`src/rtl/imem_loader.sv`:
```
`timescale 1ns/1ps
// imem_loader: receives a length-prefixed little-endian byte stream and writes it
// word by word into the instruction memory while holding the CPU in reset.
// Stream format: 4-byte word count N, then N words of 4 bytes each.
module imem_loader #(
  parameter int MEM_WORDS      = 4096,
  parameter int TIMEOUT_CYCLES = 1000000
) (
  input  logic        clk,
  input  logic        reset,
  input  logic        start,
  input  logic [7:0]  rx_data,
  input  logic        rx_valid,
  output logic        rx_ready,
  output logic [31:0] mem_addr,
  output logic [31:0] mem_wdata,
  output logic        mem_we,
  output logic        cpu_hold,
  output logic        busy,
  output logic        done,
  output logic        error
);

  typedef enum logic [2:0] {
    IDLE,
    LEN,
    DATA,
    WRITE,
    DONE,
    ERR
  } state_t;

  localparam int TW = (TIMEOUT_CYCLES > 1) ? $clog2(TIMEOUT_CYCLES + 1) : 1;
  localparam logic [TW-1:0] TIMEOUT_LAST = TW'(TIMEOUT_CYCLES - 1);
  localparam logic [31:0]   MAX_WORDS    = 32'(MEM_WORDS);

  state_t        state;
  state_t        state_next;
  logic [1:0]    byte_cnt;
  logic [31:0]   word_idx;
  logic [31:0]   len_word;
  logic [31:0]   word_buf;
  logic [TW-1:0] tmo_cnt;

  logic          accept;
  logic          last_byte;
  logic          timeout_hit;
  logic          session_start;
  logic [31:0]   len_next;
  logic [31:0]   word_next;

  // Bytes arrive least significant first, so shifting each new byte in at the
  // top leaves byte k in bits [8k+7:8k] once four bytes have been taken.
  assign accept        = rx_valid && rx_ready;
  assign last_byte     = accept && (byte_cnt == 2'd3);
  assign timeout_hit   = !accept && (tmo_cnt == TIMEOUT_LAST);
  assign session_start = start && ((state == IDLE) || (state == ERR));
  assign len_next      = {rx_data, len_word[31:8]};
  assign word_next     = {rx_data, word_buf[31:8]};

  // Next-state decision for the session sequencer.
  always_comb begin
    state_next = state;
    case (state)
      IDLE: begin
        if (start) state_next = LEN;
      end
      LEN: begin
        if (last_byte) begin
          if (len_next == 32'd0)          state_next = DONE;
          else if (len_next > MAX_WORDS)  state_next = ERR;
          else                            state_next = DATA;
        end else if (timeout_hit) begin
          state_next = ERR;
        end
      end
      DATA: begin
        if (last_byte)        state_next = WRITE;
        else if (timeout_hit) state_next = ERR;
      end
      WRITE: begin
        if (word_idx + 32'd1 == len_word) state_next = DONE;
        else                              state_next = DATA;
      end
      DONE: begin
        state_next = IDLE;
      end
      ERR: begin
        if (start) state_next = LEN;
      end
      default: state_next = IDLE;
    endcase
  end

  // State, counters, datapath and registered outputs decoded from the next state.
  always_ff @(posedge clk) begin
    if (reset) begin
      state     <= IDLE;
      rx_ready  <= 1'b0;
      mem_we    <= 1'b0;
      mem_addr  <= 32'd0;
      mem_wdata <= 32'd0;
      cpu_hold  <= 1'b0;
      busy      <= 1'b0;
      done      <= 1'b0;
      error     <= 1'b0;
      byte_cnt  <= 2'd0;
      word_idx  <= 32'd0;
      len_word  <= 32'd0;
      word_buf  <= 32'd0;
      tmo_cnt   <= '0;
    end else begin
      state    <= state_next;
      rx_ready <= (state_next == LEN) || (state_next == DATA);
      busy     <= (state_next == LEN) || (state_next == DATA) || (state_next == WRITE);
      cpu_hold <= (state_next == LEN) || (state_next == DATA) ||
                  (state_next == WRITE) || (state_next == ERR);
      mem_we   <= (state_next == WRITE);

      if (session_start) begin
        done  <= 1'b0;
        error <= 1'b0;
      end else begin
        if (state_next == DONE) done  <= 1'b1;
        if (state_next == ERR)  error <= 1'b1;
      end

      if (session_start) begin
        byte_cnt <= 2'd0;
        word_idx <= 32'd0;
        len_word <= 32'd0;
        word_buf <= 32'd0;
        tmo_cnt  <= '0;
      end else if ((state == LEN) || (state == DATA)) begin
        if (accept) begin
          byte_cnt <= byte_cnt + 2'd1;
          tmo_cnt  <= '0;
          if (state == LEN) len_word <= len_next;
          else              word_buf <= word_next;
        end else if (timeout_hit) begin
          tmo_cnt <= '0;
        end else begin
          tmo_cnt <= tmo_cnt + TW'(1);
        end
        if ((state == DATA) && last_byte) begin
          mem_wdata <= word_next;
          mem_addr  <= word_idx << 2;
        end
      end else if (state == WRITE) begin
        word_idx <= word_idx + 32'd1;
      end
    end
  end

endmodule

```
`config.mk`:
```
export PLATFORM = ihp-sg13g2
export DESIGN_NAME = imem_loader
export DESIGN_NICKNAME = d
export VERILOG_FILES = /design/src/rtl/imem_loader.sv
export SDC_FILE = /design/constraint.sdc
export NUM_CORES = 1
export LEC_CHECK = 0
export BUFFER_PORTS_ARGS = -buffer_cell sg13g2_buf_2
export CAP_MARGIN = 20
export CORE_ASPECT_RATIO = 0.8
export CORE_MARGIN = 20
export CORE_UTILIZATION = 47
export CTS_CLUSTER_DIAMETER = 100
export DETAILED_ROUTE_END_ITERATION = 10
export PLACE_DENSITY_LB_ADDON = 0.2
export SYNTH_ARGS = -nofsm -noshare
export SYNTH_HDL_FRONTEND = slang
export SYNTH_SLANG_ARGS = --single-unit
```
`constraint.sdc`:
```
create_clock -name clk -period 2.9 [get_ports clk]
set_clock_uncertainty 0.05 [all_clocks]
set_input_delay 0.29 -clock clk [delete_from_list [all_inputs] [get_ports clk]]
set_output_delay 0.29 -clock clk [all_outputs]
set_load 0.02 [all_outputs]
```
== Yosys cells after proc, flatten, opt, wreduce, memory -nomap -nowiden ==
Index checks and enable logic that the tools add are counted.
Word-level totals
  register bits: 189
  input bits: 12
  output and inout bits: 70
Cells by class
  add/subtract/negate cells: 3
  magnitude comparators: 1
  equality and inequality tests: 12
  multiplexer cells: 10
  bitwise operators: 3
  reductions and logical operators: 20
Operator list (count)
  20-bit two-way mux: 2
  32-bit by 1-bit adder with 32-bit output (second input constant): 1
  32-bit == test: 1
  32-bit by 13-bit greater-than comparator with 1-bit output (second input constant): 1
  32-bit logical NOT: 1
  3-bit two-way mux: 7
  20-bit by 1-bit adder with 20-bit output (second input constant): 1
  20-bit == test (second input constant): 1
  3-bit by 2-bit == test with 1-bit output (second input constant): 4
  3-bit one-hot mux with 4 select lines: 1
  3-bit == test (second input constant): 3
  3-bit AND reduction: 3
  3-bit by 1-bit == test with 1-bit output (second input constant): 2
  1-bit logical AND: 5
  1-bit logical OR: 5
  2-bit AND reduction: 2
  2-bit OR reduction: 2
  3-bit logical NOT: 1
  1-bit inverter: 3
  2-bit by 1-bit adder with 2-bit output (second input constant): 1
  2-bit == test (second input constant): 1
  1-bit logical NOT: 1

== Logic depth before layout (Yosys ltp) ==
Gate-level depths: netlist of the first run.
  depth in word-level cells: 10
  depth in mapped cells: 15

== Least setup slack after synthesis of the first run ==
Ideal clock, no wire load.
  path kind: register to register
  start point: reg word_idx[2] (netlist name)
  end point: reg mem_addr[25]
  arrival time: 1.899 ns
  data required time: 2.732 ns
  setup slack: 0.833 ns
  cell stages (with the launch flop): 15
  buffers on the path: 5
  cell sequence: dfrbpq_1 -> buf_8 -> nand4_1 -> nor4_2 -> buf_8 -> nand3_1 -> mux2_1 -> and4_1 -> nand4_1 -> o21ai_1 -> buf_4 -> nor2_2 -> buf_16 -> buf_16 -> mux2_1
RTL lines
  end signal: assignment: RTL line 147  | mem_addr <= word_idx << 2;
  end: declaration: RTL line 15  | output logic [31:0] mem_addr,

==> impl_metrics.csv, run 1 <==
group,metric,value,unit
power,switching_share,15.2,%
synthesis,synthTopCellsByArea,"dfrbpq_1 49%, nor2b_1 6.7%, mux2_1 6.5%",
layout,final_area,21100,sq um
clock_network,root_buffer,"buf_8",
power,p_clk_share,41.2,%
layout,diodes,0,
clock_network,clk_latency,0.38,ns
drt,detail_route.wirelength,32.8,mm
synthesis,synth_ff_type,"dfrbpq_1",
drt,via_per_inst,5.46,
die,ios,82,
drt,vias,7493,
synthesis,netlist_top_cells_count,"181 x dfrbpq_1, 153 x nand2_1, 133 x nor2b_1",
outcome,status,"finished with violations",
die,core,37100,sq um
timing,slew_violations,0,
clock_network,holdBufCountCts,0,
synthesis,yosysTopAreaCellShare,49.2,%
power,power_density,283,nW/um^2
power,vdd.ir_drop.worst,4.79,mV
worst_setup_path,startpoint_type,"flip-flop",
place,preCtsSetupSlack,0.256,ns
synthesis,avgSynthCellArea,16.8,sq um
timing,slew_headroom,80.4,%
global_routing,grt.total_usage,7.81,%
die,row_count,45,
clock_network,cts_made_buffers,49,
worst_setup_path,slowest_stage,"nand4_1",
worst_setup_path,critPathKind,"reg -> reg",
drt,drt_iter0_drc,308,
worst_setup_path,max_stage_delay,0.32,ns
flow_run,cap_violations,0,
timing,rsz0062_at_grt,"false",
clock_network,clock_path_buffers,3,
layout,drive_gt1_share,10.1,%
drt,ant_nets,0,
timing,finalHoldViolCount,0,
worst_hold_path,hp-start,"rx_data[3]",
global_routing,grt_max_degree,17,
place,io_buffers,79,
worst_setup_path,rr_worst_depth,13,
drt,drc,0,
timing,finalSetupTns,0,ns
clock_network,clock-sinks,181,
timing,fin_crit_sh,87.7,%
place,gp_congestion,0.485,
place,dpl.hpwl,24.8,mm
die,die_h,215,microns
die,nWellTaps,0,
worst_setup_path,reg2reg_slack,0.36,ns
die,die_w,259,microns
power,pwr-share-seq,56.8,%
synthesis,netlist_instances,1076,
global_routing,antenna_found_initial,0,
timing,min_period,2.54,ns
synthesis,synth.cell_area,18000,sq um
worst_setup_path,critical_path.endpoint_type,"flip-flop",
clock_network,cts_tree,"done",
worst_setup_path,path_cells,"nand4_1, nor4_2, buf_8, buf_1, nand4_1, xnor2_1, nor3_1, nand4_1, o21ai_1, nor2_2, buf_4, buf_1, mux2_1",
clock_network,clk_pin_slew_worst_paths,0.03,ns
worst_hold_path,hold_depth,3,
worst_setup_path,worstPathRequired,3.10,ns
worst_setup_path,path_max_fanout,8,
timing,drv_fanout,1,
synthesis,synth-seq-area-share,49.2,%
power,intPower,5.06,mW
die,dieArea,55700,sq um
power,p_sw,0.906,mW
clock_network,cts.htree.levels,5,
power,p_leak,1110,nW
layout,final_cells,1372,
timing,worst_slack,0.355,ns
drt,routed-wl-metal3,15.5,mm
timing,clock.fmax,0.393,GHz
drt,drt_pass1_iterations,4,
synthesis,yosysTopAreaCell,"dfrbpq_1",
synthesis,yosys_warnings,1,
layout,utilization,56.8,%
layout,syn_to_final_growth,17.1,%
synthesis,yosys_register_bits,181,
worst_setup_path,r2r-end,"mem_addr[30]",
worst_setup_path,path_common_cell,"nand4_1",
worst_hold_path,hold_end,"word_buf[27]",
worst_setup_path,cp.arrival,2.74,ns
place,placed_area,19500,sq um
worst_hold_path,holdCritPathClass,"in -> reg",
drt,metal4_length,858,microns
drt,wl_metal2,16.5,mm
drt,wire_per_inst,23.9,microns
power,fin_total_pwr,5.97,mW
power,p_comb_share,2.0,%
global_routing,grt_pass1_vias,7809,
timing,setup_violations,0,
timing,tightest_slew,0.491,ns
global_routing,grt_overflow_total,0,
worst_setup_path,crit-reg2reg-launch,"word_idx[1]",
layout,nNetsFinal,1375,
synthesis,yosysMostFrequentCell,"dfrbpq_1",
synthesis,netlist-cell-type-count,35,
die,initial_core_util,48.5,%
place,dp_cells,1311,
timing,hold_ws,0.0929,ns
clock_network,postCtsSetupBuffers,0,
outcome,violations,"max-fanout violations",
global_routing,grt_pass1_wl,50.9,mm
clock_network,cts_resized,0,
==> sequential cells by signal, summed over array words and instances (netlist names) <==
register,flops
busy,1
byte_cnt,2
cpu_hold,1
done,1
error,1
len_word,32
mem_addr,30
mem_wdata,32
mem_we,1
rx_ready,1
state,3
tmo_cnt,20
word_buf,24
word_idx,32
==> cell families (layout without fill, tap and decap cells) <==
| family | after synthesis | in the layout | share of synthesized area (%) |
|---|---|---|---|
| AND/OR/NAND/NOR | 514 | 514 | 25.0 |
| buffers and inverters | 124 | 239 | 6.92 |
| other | 2 | 183 | 0.0805 |
| XOR/XNOR | 82 | 82 | 6.60 |
| flip-flops | 181 | 181 | 49.2 |
| multiplexers | 65 | 65 | 6.54 |
| AO/OA/AOI/OAI | 108 | 108 | 5.63 |
==> worst max-delay path: cells and delay by family (launching register included) <==
kind / cells / cell delay (ns)
XOR/XNOR: 1 / 0.13
AO/OA/AOI/OAI: 1 / 0.17
multiplexers: 1 / 0.17
buffers and inverters: 4 / 0.59
flip-flops: 1 / 0.27
AND/OR/NAND/NOR: 6 / 1.02
==> routing by layer <==
layer,GRT usage (%),vias up,part of all wire (%)
Metal5,0,-,0.11
Metal4,0.0866,2,2.6
Metal3,13.6,129,47
Metal2,18.0,3278,50
Metal1,-,4084,-
==> power groups by stage <==
| stage | Clock, mW | Sequential [mW] | Combinational (mW) |
|---|---|---|---|
| floorplan | 0 | 3.42 | 0.0801 |
| global placement | 0 | 3.42 | 0.116 |
| detailed placement | 0 | 3.42 | 0.117 |
| CTS | 2.49 | 3.39 | 0.118 |
| global route | 2.60 | 3.39 | 0.137 |
| finish | 2.46 | 3.39 | 0.121 |
==> how the worst max path moves through the flow <==
stage                           start            to  slack, ns  cells past startpoint
after CTS                 word_idx[1]  mem_addr[30]       0.20                     12
after detailed placement  word_idx[1]  mem_addr[28]       0.26                     12
after floorplan           word_idx[2]  mem_addr[25]       0.83                     14
after global placement    word_idx[1]  mem_addr[28]       0.35                     12
after global routing      word_idx[1]  mem_addr[28]       0.13                     13
final                     word_idx[1]  mem_addr[30]       0.36                     13
==> placed cells by master (no fill, tap or decap), drive strengths merged <==
master	instances
a21oi	75
xor2	40
dfrbpq	181
nand3	30
or4	3
tielo	2
tiehi	181
or3	3
nand2	154
mux2	65
a21o	5
nor2b	133
or2	2
xnor2	42
nand3b	9
buf	208
o21ai	22
nand4	27
and2	9
a221oi	2
and4	8
nand2b	10
nor4	19
a22oi	4
nor3	20
and3	10
inv	31
nor2	77
==> area by class of cell <==
type	instances	area [sq um]
clock buffer	49	1500
clock inverter	11	59.9
fill	2025	16000
inverter	20	109
multi-input combinational	769	7900
sequential	181	8870
tie	183	1330
timing repair buffer	159	1340
(Power assumes the default switching activity.)
==> run 2, diff against run 1 <==
--- a/config.mk
+++ b/config.mk
@@ -5,10 +5,11 @@
 export SDC_FILE = /design/constraint.sdc
 export NUM_CORES = 1
 export LEC_CHECK = 0
+export ABC_AREA = 1
 export BUFFER_PORTS_ARGS = -buffer_cell sg13g2_buf_2
 export CAP_MARGIN = 20
 export CORE_ASPECT_RATIO = 0.8
-export CORE_MARGIN = 20
+export CORE_MARGIN = 30
 export CORE_UTILIZATION = 47
 export CTS_CLUSTER_DIAMETER = 100
 export DETAILED_ROUTE_END_ITERATION = 10
==> run 2 against run 1 <==
The flow still finishes with violations (max-fanout violations). Register-to-register slack lost 0.20 ns. Synthesized cell count grew 14%. Sequential cell count is the same. Clock-buffer cell count is the same. Sequential share of layout area shrank 1.5 points. First-iteration DRC count shrank 12%. Cell area grew 3.8%. Critical path depth grew 10. Combinational power grew 8%.
==> impl_metrics.csv, run 2 <==
group,metric,value,unit
outcome,status,"finished with violations",
outcome,violations,"max-fanout violations",
global_routing,grt_overflow_total,0,
drt,detail_route.wirelength,33.3,mm
timing,finalSetupTns,0,ns
worst_setup_path,reg2reg_slack,0.16,ns
synthesis,synth.cell_area,17900,sq um
layout,final_cells,1606,
clock_network,clk_pin_slew_worst_paths,0.03,ns
drt,via_per_inst,5.14,
drt,wire_per_inst,20.7,microns
global_routing,antenna_found_initial,0,
synthesis,synth_ff_type,"dfrbpq_1",
global_routing,grt_pass1_vias,8339,
timing,drv_fanout,1,
clock_network,cts_made_buffers,49,
timing,rsz0062_at_grt,"true",
synthesis,netlist_top_cells_count,"205 x nand2_1, 181 x dfrbpq_1, 168 x nor2_1",
timing,min_period,2.74,ns
worst_setup_path,rr_worst_depth,23,
power,vdd.ir_drop.worst,5.71,mV
timing,finalHoldViolCount,0,
worst_hold_path,holdCritPathClass,"in -> reg",
die,row_count,46,
layout,multi_input_area,7520,sq um
synthesis,yosysMostFrequentCell,"nand2_1",
worst_setup_path,cp.arrival,2.95,ns
flow_run,cap_violations,0,
layout,diodes,0,
clock_network,root_buffer,"buf_8",
layout,final_area,21900,sq um
timing,fin_crit_sh,94.5,%
clock_network,clock_path_buffers,3,
drt,ant_nets,0,
layout,register_area,8870,sq um
timing,slew_headroom,80.5,%
die,core,37900,sq um
layout,fillerInstances,2162,
layout,layout_common_cells,"197 x nand2_1, 181 x tiehi, 179 x dfrbpq_1",
worst_setup_path,crit_start,"word_idx[0]",
clock_network,cts_tree,"done",
power,power_density,272,nW/um^2
worst_setup_path,critPathKind,"reg -> reg",
layout,mostFrequentLayoutCell,"nand2_1",
timing,clock.fmax,0.365,GHz
die,ios,82,
place,gp_congestion,0.504,
synthesis,avgSynthCellArea,14.6,sq um
place,preCtsSetupSlack,0.0380,ns
drt,vias,8259,
synthesis,yosys_register_bits,181,
layout,drive_gt1_share,15.1,%
clock_network,clock-sinks,181,
timing,setup_violations,0,
drt,drt_pass1_iterations,4,
worst_setup_path,crit_path_end,"mem_addr[15]",
worst_setup_path,crit-reg2reg-launch,"word_idx[0]",
synthesis,netlist_instances,1226,
place,io_buffers,79,
drt,drc,0,
global_routing,grt_pass1_wl,51.8,mm
die,initial_core_util,47.2,%
global_routing,grt_max_degree,17,
place,placed_area,20000,sq um
synthesis,yosys_warnings,1,
worst_setup_path,critical_path.endpoint_type,"flip-flop",
worst_setup_path,path_max_fanout,8,
synthesis,yosysTopAreaCellShare,49.5,%
clock_network,clk_latency,0.37,ns
synthesis,synth-seq-area-share,49.5,%
clock_network,cts.htree.levels,5,
global_routing,grt.total_usage,6.67,%
layout,syn_to_final_growth,22.5,%
worst_setup_path,r2r-end,"mem_addr[15]",
timing,slew_violations,0,
layout,utilization,57.8,%
place,dp_cells,1522,
synthesis,yosysTopAreaCell,"dfrbpq_1",
place,dpl.hpwl,26.3,mm
die,nWellTaps,0,
worst_setup_path,startpoint_type,"flip-flop",
worst_setup_path,worstPathRequired,3.11,ns
power,p_leak,1100,nW
timing,worst_slack,0.160,ns
layout,reg_top3,"len_word (32), mem_wdata (32), word_idx (32)",
timing,tightest_slew,0.488,ns
die,die_h,235,microns
synthesis,synthTopCellsByArea,"dfrbpq_1 50%, nand2_1 8.3%, nor2_1 6.8%",
die,dieArea,65200,sq um
layout,nNetsFinal,1609,
die,die_w,278,microns
synthesis,netlist-cell-type-count,29,
drt,drt_iter0_drc,271,
[run 2: cell count changes after synthesis, moves of 17 or more]
| cell | delta |
|---|---|
| a21oi_1 | +21 |
| buf_1 | -24 |
| nand2b_2 | +58 |
| nand4_1 | -17 |
| nand3_1 | +81 |
| nor2_1 | +94 |
| nand2_1 | +52 |
| inv_1 | +113 |
| mux2_1 | -65 |
| nor2b_1 | -55 |
| xor2_1 | -39 |
| xnor2_1 | -28 |
[run 2: cells by family (layout without fill, tap and decap cells)]
kind of cell / count (synthesis) / count (layout) / synth area share [%]
AND/OR/NAND/NOR: 698 / 698 / 33.8
buffers and inverters: 198 / 397 / 8.61
flip-flops: 181 / 181 / 49.5
AO/OA/AOI/OAI: 132 / 132 / 6.73
XOR/XNOR: 15 / 15 / 1.22
other: 2 / 183 / 0.0811
[run 2: area by class of cell]
type | count | area share (%)
Sequential cell | 181 | 40.5
Multi-Input combinational cell | 845 | 34.3
Timing Repair Buffer | 204 | 8.72
Clock buffer | 49 | 6.86
Tie cell | 183 | 6.06
Inverter | 133 | 3.30
Clock inverter | 11 | 0.273
[run 2: worst max-delay path, stage by stage, from the launching register on]
cell	delay [ns]
dfrbpq_2	0.19
nand3_1	0.17
nor3_2	0.15
nand4_1	0.13
buf_1	0.11
nor3_2	0.12
nand3_1	0.13
buf_2	0.13
nor3_2	0.13
buf_8	0.12
nand3_1	0.12
nand2_1	0.09
nand2_1	0.08
nand2_1	0.04
nand2_1	0.06
nor3_2	0.09
nand3_1	0.13
nand2_2	0.06
nand2_2	0.07
nand2_2	0.11
buf_4	0.15
buf_8	0.10
nand2b_2	0.05
nor2b_1	0.07
[run 2: worst min path at each step]
stage,start,end,slack (ns),cells past startpoint
2_1_floorplan,byte_cnt[1],byte_cnt[1],0.21,1
3_3_place_gp,error,error,0.22,2
3_5_place_dp,done,done,0.23,2
4_1_cts,reset,state[1],0.004,2
5_1_grt,reset,state[1],0.002,2
6_report,reset,state[1],0.03,2
[run 2: power by group]
part	switching [mW]	internal, mW
Sequential	0.00209	3.39
Clock	0.805	1.65
Combinational	0.102	0.0286
Total	0.909	5.06
[run 2: repair_timing]
item | 4_1_cts | 5_1_grt
hold buffers | 0 | 0
setup buffers | 0 | 24
endpoints found under the setup margin | 0 | 67
gates resized for setup | 0 | 37
[run 2: stage by stage]
stage	power [mW]	hold WS (ns)
after floorplan	3.50	0.213
after global placement	3.55	0.225
after detailed placement	3.55	0.227
after CTS	6.00	0.00436
after global routing	6.13	0.00195
final	5.97	0.0253
[run 2: routing by layer]
metal   up-vias  routed length (microns)  global-route usage (%)
Metal5        -                       75                       0
Metal4        8                      394                       0
Metal3       82                    16300                    12.3
Metal2     3569                    16500                    14.6
Metal1     4600                        -                       -
